**config.mk**
```make
export PLATFORM = asap7
export DESIGN_NAME = taus_rng_arbiter
export DESIGN_NICKNAME = d
export VERILOG_FILES = /design/src/rtl/taus_rng_arbiter_pkg.sv /design/src/rtl/taus_rng_arbiter_step.sv /design/src/rtl/taus_rng_arbiter.sv
export SDC_FILE = /design/constraint.sdc
export NUM_CORES = 1
export LEC_CHECK = 0
export ABC_AREA = 1
export BUFFER_PORTS_ARGS = -buffer_cell BUFx2_ASAP7_75t_R
export CORE_MARGIN = 2
export CORE_UTILIZATION = 44
export CORNER = WC
export CTS_CLUSTER_SIZE = 14
export DETAILED_ROUTE_END_ITERATION = 10
export PLACE_DENSITY = 0.62
export SKIP_CTS_REPAIR_TIMING = 1
export SLEW_MARGIN = 20
export SYNTH_ARGS = -nofsm -noshare
export SYNTH_HDL_FRONTEND = slang
export SYNTH_SLANG_ARGS = --single-unit
```
**constraint.sdc**
```tcl
# times in ps, capacitances in fF
create_clock -name clk -period 1840 [get_ports clk]
set_clock_uncertainty 20 [all_clocks]
set_input_delay 368 -clock clk [delete_from_list [all_inputs] [get_ports clk]]
set_output_delay 368 -clock clk [all_outputs]
set_load 0.5 [all_outputs]
```
**src/rtl/taus_rng_arbiter_pkg.sv**
```systemverilog
// Shared constants for the Tausworthe RNG arbiter: per-component step
// constants, default seeds and the controller state encoding.
package taus_rng_arbiter_pkg;

    localparam int          C1_L1 = 13;
    localparam int          C1_R  = 19;
    localparam logic [31:0] C1_C  = 32'hFFFF_FFFE;
    localparam int          C1_L2 = 12;

    localparam int          C2_L1 = 2;
    localparam int          C2_R  = 25;
    localparam logic [31:0] C2_C  = 32'hFFFF_FFF8;
    localparam int          C2_L2 = 4;

    localparam int          C3_L1 = 3;
    localparam int          C3_R  = 11;
    localparam logic [31:0] C3_C  = 32'hFFFF_FFF0;
    localparam int          C3_L2 = 17;

    localparam logic [31:0] DEF_SEED1 = 32'h0000_1234;
    localparam logic [31:0] DEF_SEED2 = 32'h0000_5678;
    localparam logic [31:0] DEF_SEED3 = 32'h0000_9ABC;

    typedef enum logic {
        WARM = 1'b0,
        RUN  = 1'b1
    } state_t;

endpackage

```
**src/rtl/taus_rng_arbiter_step.sv**
```systemverilog
// One combinational Tausworthe component step; shift/mask constants come
// in as parameters so the same block serves all three components.
module taus_step #(
    parameter int          L1 = 13,
    parameter int          R  = 19,
    parameter logic [31:0] C  = 32'hFFFF_FFFE,
    parameter int          L2 = 12
) (
    input  logic [31:0] s,
    output logic [31:0] next
);

    assign next = (((s << L1) ^ s) >> R) ^ ((s & C) << L2);

endmodule

```
**src/rtl/taus_rng_arbiter.sv**
```systemverilog
// Round-robin arbiter handing out words from a three-component Tausworthe
// generator; the generator only advances on warm-up cycles and on grants.
module taus_rng_arbiter
    import taus_rng_arbiter_pkg::*;
#(
    parameter int          N_REQ  = 4,
    parameter int          WARMUP = 8,
    parameter logic [31:0] SEED1  = DEF_SEED1,
    parameter logic [31:0] SEED2  = DEF_SEED2,
    parameter logic [31:0] SEED3  = DEF_SEED3
) (
    input  logic             clk,
    input  logic             rst,
    input  logic [N_REQ-1:0] req,
    output logic [N_REQ-1:0] gnt,
    output logic             out_valid,
    output logic [31:0]      out_data,
    input  logic             seed_load,
    input  logic [95:0]      seed_data,
    output logic             ready
);

    localparam int PW = (N_REQ > 1) ? $clog2(N_REQ) : 1;

    state_t            state;
    logic [7:0]        cnt;
    logic [7:0]        cnt_inc;
    logic [PW-1:0]     ptr;
    logic [PW-1:0]     ptr_next;
    logic [31:0]       s1, s2, s3;
    logic [31:0]       n1, n2, n3;
    logic [31:0]       seed1, seed2, seed3;
    logic              pick_valid;
    logic [PW-1:0]     pick_idx;
    logic [N_REQ-1:0]  pick_oh;
    logic [PW:0]       sum;

    taus_step #(.L1(C1_L1), .R(C1_R), .C(C1_C), .L2(C1_L2)) u_step1 (.s(s1), .next(n1));
    taus_step #(.L1(C2_L1), .R(C2_R), .C(C2_C), .L2(C2_L2)) u_step2 (.s(s2), .next(n2));
    taus_step #(.L1(C3_L1), .R(C3_R), .C(C3_C), .L2(C3_L2)) u_step3 (.s(s3), .next(n3));

    // A seed whose masked bits are all zero would lock that component at zero.
    assign seed1 = ((seed_data[31:0]  & C1_C) == 32'd0) ? SEED1 : seed_data[31:0];
    assign seed2 = ((seed_data[63:32] & C2_C) == 32'd0) ? SEED2 : seed_data[63:32];
    assign seed3 = ((seed_data[95:64] & C3_C) == 32'd0) ? SEED3 : seed_data[95:64];

    assign cnt_inc = cnt + 8'd1;

    // Search starts at ptr, the index just after the previous grant.
    always_comb begin
        pick_valid = 1'b0;
        pick_idx   = '0;
        pick_oh    = '0;
        sum        = '0;
        for (int k = 0; k < N_REQ; k++) begin
            sum = {1'b0, ptr} + (PW+1)'(k);
            if (sum >= (PW+1)'(N_REQ)) begin
                sum = sum - (PW+1)'(N_REQ);
            end
            if (!pick_valid && req[sum[PW-1:0]]) begin
                pick_valid = 1'b1;
                pick_idx   = sum[PW-1:0];
            end
        end
        if (pick_valid) begin
            pick_oh[pick_idx] = 1'b1;
        end
    end

    assign ptr_next = (pick_idx == PW'(N_REQ - 1)) ? '0 : pick_idx + 1'b1;

    always_ff @(posedge clk or posedge rst) begin
        if (rst) begin
            s1        <= SEED1;
            s2        <= SEED2;
            s3        <= SEED3;
            state     <= WARM;
            cnt       <= '0;
            ptr       <= '0;
            gnt       <= '0;
            out_valid <= 1'b0;
            out_data  <= '0;
            ready     <= 1'b0;
        end else if (seed_load) begin
            s1        <= seed1;
            s2        <= seed2;
            s3        <= seed3;
            state     <= WARM;
            cnt       <= '0;
            ptr       <= '0;
            gnt       <= '0;
            out_valid <= 1'b0;
            ready     <= 1'b0;
        end else begin
            case (state)
                WARM: begin
                    s1        <= n1;
                    s2        <= n2;
                    s3        <= n3;
                    cnt       <= cnt_inc;
                    gnt       <= '0;
                    out_valid <= 1'b0;
                    if (cnt_inc == 8'(WARMUP)) begin
                        state <= RUN;
                        ready <= 1'b1;
                    end
                end
                RUN: begin
                    if (pick_valid) begin
                        s1        <= n1;
                        s2        <= n2;
                        s3        <= n3;
                        gnt       <= pick_oh;
                        out_valid <= 1'b1;
                        out_data  <= n1 ^ n2 ^ n3;
                        ptr       <= ptr_next;
                    end else begin
                        gnt       <= '0;
                        out_valid <= 1'b0;
                    end
                end
                default: begin
                    state <= WARM;
                    cnt   <= '0;
                    ready <= 1'b0;
                end
            endcase
        end
    end

endmodule

```
==> results of run 1 <==
-- power breakdown --
part / internal [uW] / leakage [uW] / total [uW] / switching, uW
clock network: 36.5 / 0.0994 / 68.6 / 32.1
logic: 43.3 / 0.997 / 74.4 / 30.1
registers: 68.8 / 0.325 / 80.7 / 11.5
-- registers in the layout, summed over array words and instances, names as in the netlist --
signal	flops
ptr	2
s1	31
state	1
s3	28
s2	29
cnt	8
out_valid	1
gnt	4
ready	1
out_data	32
-- worst min path at each step --
stage / from / end / slack [ps] / depth (start not counted)
6_report: cnt[7]$_DFFE_PP0P_ / cnt[7]$_DFFE_PP0P_ / 68 / 1
5_1_grt: cnt[7]$_DFFE_PP0P_ / cnt[7]$_DFFE_PP0P_ / 72 / 1
2_1_floorplan: cnt[7]$_DFFE_PP0P_ / cnt[7]$_DFFE_PP0P_ / 65 / 1
4_1_cts: cnt[7]$_DFFE_PP0P_ / cnt[7]$_DFFE_PP0P_ / 68 / 1
3_5_place_dp: cnt[7]$_DFFE_PP0P_ / cnt[7]$_DFFE_PP0P_ / 68 / 1
3_3_place_gp: cnt[7]$_DFFE_PP0P_ / cnt[7]$_DFFE_PP0P_ / 67 / 1
-- critical path, delay by kind of cell --
family / cells / cell delay [ps]
compound gates: 2 / 54
buf+inv: 7 / 388
simple gates: 5 / 196
-- area by class of cell --
type / instances / area (um^2) / share of cell area, %
Multi-Input combinational cell: 651 / 68.6 / 45.3
Sequential cell: 137 / 51.9 / 34.3
Timing Repair Buffer: 146 / 12.0 / 7.91
Tie cell: 137 / 5.99 / 3.95
Clock buffer: 19 / 3.72 / 2.45
Inverter: 81 / 3.72 / 2.45
Tap cell: 124 / 3.62 / 2.39
Clock inverter: 13 / 2.00 / 1.32
-- cell usage after synthesis (all sizes together) (2+ instances only) --
cell type,count
AND2,19
AND3,11
AND5,2
AO21,178
AOI21,14
AOI211,6
BUF,51
DFFASRHQN,137
INV,81
NAND2,30
NAND3,4
NOR2,188
NOR3,2
OA21,2
OAI21,38
OR2,11
OR3,3
OR4,30
XNOR2,18
XOR2,90
-- metrics by stage --
step | instances | power (uW)
finish | 1308 | 224
floorplan | 1057 | 137
detailed placement | 1270 | 156
global route | 1308 | 231
CTS | 1302 | 224
global placement | 1270 | 156
-- cell families after synthesis --
| logic type | count (synthesis) |
|---|---|
| AO/OA/AOI/OAI | 242 |
| other | 1 |
| flip-flops | 137 |
| XOR/XNOR | 108 |
| AND/OR/NAND/NOR | 301 |
| buffers and inverters | 132 |
-- layout by cell type (no fill, tap or decap), types with 4 or more instances in the layout --
master / n
OR4x1: 30
OAI21x1: 38
NAND2x2: 4
NAND3x1: 4
INVx5: 5
DFFASRHQNx1: 137
TIEHIx1: 137
AOI211x1: 6
AOI21x1: 14
OR2x2: 11
BUFx2: 135
INVx1: 76
BUFx10: 18
AND2x2: 16
INVx4: 5
NOR2x1: 186
XOR2x2: 90
XNOR2x2: 18
AND3x1: 11
AO21x1: 178
NAND2x1: 26
-- per-layer routing --
metal / vias up / wire length, um
M4: 87 / 261
M1: 3347 / -
M6: 0 / 0
M3: 491 / 1480
M2: 5096 / 1330
M5: 0 / 102
M7: - / 0
==> summary.md, run 1 <==
| Metric | Value |
|---|---|
| Outcome | complete, no violations |
| Max-slew violations | 0 |
| DRC Markers | 0 |
| Post-synth top flop | DFFASRHQNx1 |
| GRT Residual Overflow | 0 |
| Synth top area cells | DFFASRHQNx1 (40%), NOR2x1 (13%), AO21x1 (12%) |
| Final Hold Fails | 0 |
| CP endpoint | s1[9]$_DFFE_PP1P_ |
| Share of post-route cells with drive strength above 1 | 27.8% |
| Post-DRT Antenna Nets | 0 |
| CP max stage cell | INVx5 |
| Gpl congestion | 0.572 |
| Largest family of logic cells by synthesized area | simple AND/OR/NAND/NOR gates |
| Grt M3 use | 15.8% |
| Clock Root Buffer | BUFx4 |
| CTS sink cnt | 137 |
| Synthesized instance count | approximately 920 |
| Xor and xnor area share after synthesis | between 10% and 20% |
| Chip width | 21.1 um |
| Vias/cell | 6.90 |
| Post-Place Setup Slack | approximately 740 ps |
| First-pass GRT wire length | about 4700 um |
| Synth cell types | 35 |
| PD cells | 1480 nW/um^2 |
| CTS Buf Count | 17 |
| Slew @ Worst Pin | ~260 ps |
| CTS tree | done |
| Reg2Reg Setup Slack | 931 ps |
| Starting Density | 45.2% |
| Finish-stage setup viols | 0 |
| LEAKAGE | between 1 and 1.5 uW |
| RSZ-0062 raised after global routing | false |
| Peak VDD IR | 577 uV |
| Slew HR | about a fifth |
| Fin nets | 1274 |
| Crit-path most repeated cell | NAND2x1 |
| Hold WC Path Type | register to register |
| FP Rows | 62 |
| CP Max Fanout | 54 |
| Fin worst setup slack | about 850 ps |
| Fmax | 1010 MHz |
| Chip Height | about 21 um |
| H-tree depth | 4 |
| Critical path startpoint category | primary input |
| Routed wire per std cell | 2.43 um |
| Worst skew pair latency | 126 ps |
| Largest net degree at the start of global routing | about 90 |
| CP Data Required Time | 1902 ps |
| Simple-Gate Fraction of Synth Area | 21.6% |
| Starting DRC count in detailed routing | 229 |
| Die area | 446 um^2 |
| Total GRT Usage | between 8 and 9% |
| Final-layout fill cell count | 1533 |
| Port bufs | ~130 |
| Core Util, Final | 53.2% |
| Vias in the first global route | 7765 |
| Total Routed Length | 3170 um |
| Gr busiest metal | M2 |
| Hold Slack | 67.5 ps |
| WS Path Type | primary input to register |
| Async set-or-reset flop fraction in the synthesized netlist | 100% |
| CP Launch Point | req[0] |
| Final Cell Area | approximately 150 um^2 |
| Post-Syn Area | 129 um^2 |
| DPL Wire Length | 2420 um |
| Fraction of the mapped netlist area in adder cells | 0% |
| Total negative setup slack | 0 ps |
| N_diodes | 0 |
| Ports | 141 |
| R2R cell count | 13 |
| Synthesis warning total | 1 |
| M2 Use GR | 20.9% |
| Number of synthesized register bits | approximately 140 |
| DR vias | 9021 |
| R2r endpoint | s1[9]$_DFFE_PP1P_ |
| Worst Path Arrival | 1055 ps |
| Worst setup EP type | register |
| Leading area contributor after synthesis | DFFASRHQNx1 |
| M4 GRT Util | 2.36% |
| Clk buf depth | 2 |
| Syn Area/Cell | 0.140 um^2 |
| Compound-cell area share of the yosys netlist | 18.2% |
| Minimum clock period | 993 ps |
| Pre-antenna DRT Iters | 4 |
| Final cycle utilization of the critical path | approximately 54% |
| Placed cell area | 144 um^2 |
| Clock-pin slew on the worst setup and hold paths | 26 ps |
| Total core area | 285 um^2 |
| Area Growth Syn to Fin | 17.7% |
| FF-to-FF Start | ptr[0]$_DFFE_PP0P_ |
| Critical-path cell list | BUFx2 -> INVx1 -> NAND2x1 -> NAND2x1 -> NAND2x1 -> BUFx2 -> NOR2x2 -> AND2x4 -> INVx5 -> BUFx5 -> BUFx16f -> BUFx16f -> OAI21x1 -> OAI21x1 |
| Post-synth top area share | 40.3% |
| CP max stage delay | around 89 ps |
| Number of max-cap violations | 0 |
| Sequential share of the synthesized area | 40.3% |
Power figures use the tool's default switching activity.
==> run 2, diff against run 1 <==
--- a/config.mk
+++ b/config.mk
@@ -12,7 +12,7 @@
 export CORNER = WC
 export CTS_CLUSTER_SIZE = 14
 export DETAILED_ROUTE_END_ITERATION = 10
-export PLACE_DENSITY = 0.62
+export PLACE_DENSITY = 0.65
 export SKIP_CTS_REPAIR_TIMING = 1
 export SLEW_MARGIN = 20
 export SYNTH_ARGS = -nofsm -noshare
==> constraint.sdc (replaced) <==
# times in ps, capacitances in fF
create_clock -name clk -period 808 [get_ports clk]
set_clock_uncertainty 20 [all_clocks]
set_input_delay 161.6 -clock clk [delete_from_list [all_inputs] [get_ports clk]]
set_output_delay 161.6 -clock clk [all_outputs]
set_load 0.5 [all_outputs]
==> summary.md, run 2 (synthesized netlist as in run 1, its figures left out) <==
| Metric | Value |
|---|---|
| Gpl congestion | 0.562 (-1.8%) |
| Peak VDD IR | 1510 uV (+160%) |
| Share of post-route cells with drive strength above 1 | 27.9% (+0.12 points) |
| Slew HR | 35.7% (+17 points) |
| Ports | 141 (unchanged) |
| GRT Residual Overflow | 0 (unchanged) |
| WL M3 | 1450 um (-2.1%) |
| Critical path startpoint category | register |
| Chip width | 21.1 um (unchanged) |
| Starting Density | 45.2% (unchanged) |
| Finish-stage setup viols | 0 (unchanged) |
| Largest net degree at the start of global routing | 82 (-6.8%) |
| WS Path Type | register to register |
| WL M4 | 314 um (+20%) |
| Total negative setup slack | 0 ps (unchanged) |
| DR vias | 9001 (-0.22%) |
| N_diodes | 0 (unchanged) |
| CP max stage delay | 158 ps (+69 ps) |
| Pre-antenna DRT Iters | 4 (unchanged) |
| Largest Register | out_data |
| CP max stage cell | DFFASRHQNx1 |
| Outcome | complete, no violations |
| Die area | 446 um^2 (unchanged) |
| Worst setup EP type | register |
| CTS Buf Count | 17 (unchanged) |
| Area Growth Syn to Fin | 17.1% |
| Chip Height | 21.1 um (unchanged) |
| M2 wire length | 1220 um (-8.1%) |
| Final cycle utilization of the critical path | 83.2% |
| Routed wire per std cell | 2.37 um (-2.4%) |
| DPL Wire Length | 2400 um (-0.76%) |
| Vias/cell | 6.87 (-0.37%) |
| RSZ-0062 raised after global routing | false |
| Port bufs | 132 (unchanged) |
| Biggest regs | out_data (32), s1 (31), s2 (29) |
| H-tree depth | 4 (unchanged) |
| Slew @ Worst Pin | 206 ps (-53.8 ps) |
| Critical-path cell list | NOR2x1 -> NOR2x1 -> NAND2x2 -> NOR2x2 -> AND2x4 -> INVx5 -> BUFx6f -> NOR2x1 -> AO21x1 |
| Vias in the first global route | 8002 (+3.1%) |
| LEAKAGE | 1.42 uW (-0.38%) |
| Max-slew violations | 0 (unchanged) |
| Clk buf depth | 2 (unchanged) |
| Most frequent cells in the layout | NOR2x1 (186), AO21x1 (178), DFFASRHQNx1 (137), TIEHIx1 (137), BUFx2 (135) |
| Fmax | 1490 MHz |
| Crit-path most repeated cell | NOR2x1 |
| CTS tree | done |
| First-pass GRT wire length | 4620 um (-1.6%) |
| PD cells | 3310 nW/um^2 (+120%) |
| Clock-pin slew on the worst setup and hold paths | 24 ps (-2 ps) |
| Core Util, Final | 53.0% (-0.24 points) |
| Hold WC Path Type | primary input to asynchronous set/reset pin |
| Commonest non-fill, non-tap cell in the layout | NOR2x1 |
| Final Hold Fails | 0 (unchanged) |
| CP Data Required Time | 900 ps (-1002 ps) |
| Post-DRT Antenna Nets | 0 (unchanged) |
| Total Routed Length | 3100 um (-2.2%) |
| CTS sink cnt | 137 (unchanged) |
| Number of max-cap violations | 0 (unchanged) |
| Max reg flops | 32 (unchanged) |
| Clock Root Buffer | BUFx4 |
| DRC Markers | 0 (unchanged) |
| Fin nets | 1276 (+0.16%) |
| Worst Path Arrival | 764 ps (-291 ps) |
| FP Rows | 62 (unchanged) |
| Worst skew pair latency | 125 ps (about the same) |
| Minimum clock period | about 670 ps |
| Starting DRC count in detailed routing | 235 (+2.6%) |
| CP Max Fanout | 38 (-30%) |
| Total GRT Usage | 8.23% (-0.19 points) |
| Total core area | 285 um^2 (unchanged) |
run 2: per-stage QoR:
stage | std cells | power [uW] | hold slack [ps] | cell area, um^2 | setup WS [ps]
global route | 1310 | 515 | 16.0 | 151 | 119
floorplan | 1057 | 311 | 64.8 | 135 | 182
global placement | 1276 | 350 | 68.2 | 145 | 130
CTS | 1308 | 500 | 49.5 | 150 | 147
detailed placement | 1276 | 351 | 68.1 | 145 | 125
finish | 1310 | 499 | 23.9 | 151 | 136
run 2: final timing paths:
kind                                    startpoint                   to  slack, ps  cells after the start
worst min register to register  cnt[7]$_DFFE_PP0P_   cnt[7]$_DFFE_PP0P_         70                      1
worst max-delay path            ptr[0]$_DFFE_PP0P_   s3[20]$_DFFE_PP0P_        136                      9
max in group asynchronous                      rst    s3[5]$_DFFE_PP1P_        504                      5
worst max register to register  ptr[0]$_DFFE_PP0P_   s3[20]$_DFFE_PP0P_        136                      9
min in group clk                     seed_data[75]   s3[11]$_DFFE_PP1P_         52                      3
worst min-delay path                           rst  out_valid$_DFF_PP0_         24                      2
run 2: final cells by class:
| class | instances | area (um^2) |
|---|---|---|
| Tie cell | 137 | 5.99 |
| Multi-Input combinational cell | 651 | 68.6 |
| Fill cell | 1596 | 134 |
| Clock inverter | 15 | 1.69 |
| Inverter | 81 | 3.75 |
| Clock buffer | 17 | 3.37 |
| Sequential cell | 137 | 51.9 |
| Tap cell | 124 | 3.62 |
| Timing Repair Buffer | 148 | 11.9 |
run 2: critical path, delay by kind of cell (launching register included):
| family | cells | cell delay (ps) |
|---|---|---|
| AND/OR/NAND/NOR | 6 | 284 |
| flip-flops | 1 | 158 |
| buffers and inverters | 2 | 136 |
| AO/OA/AOI/OAI | 1 | 36 |
run 2: where the power goes:
group / total (uW) / internal, uW / switching (uW)
logic: 166 / 98.6 / 66.7
registers: 183 / 157 / 26.4
clock network: 149 / 77.1 / 72.1
total: 499 / 332 / 165
run 2: layer usage:
layer / vias to the layer above / share of wire (%) / track usage (%)
M5: 2 / 3.8 / 2.46
M2: 4997 / 39 / 19.7
M7: - / 0 / 0
M4: 91 / 10 / 2.34
M1: 3351 / - / -
M6: 0 / 0 / 0
M3: 560 / 47 / 15.7
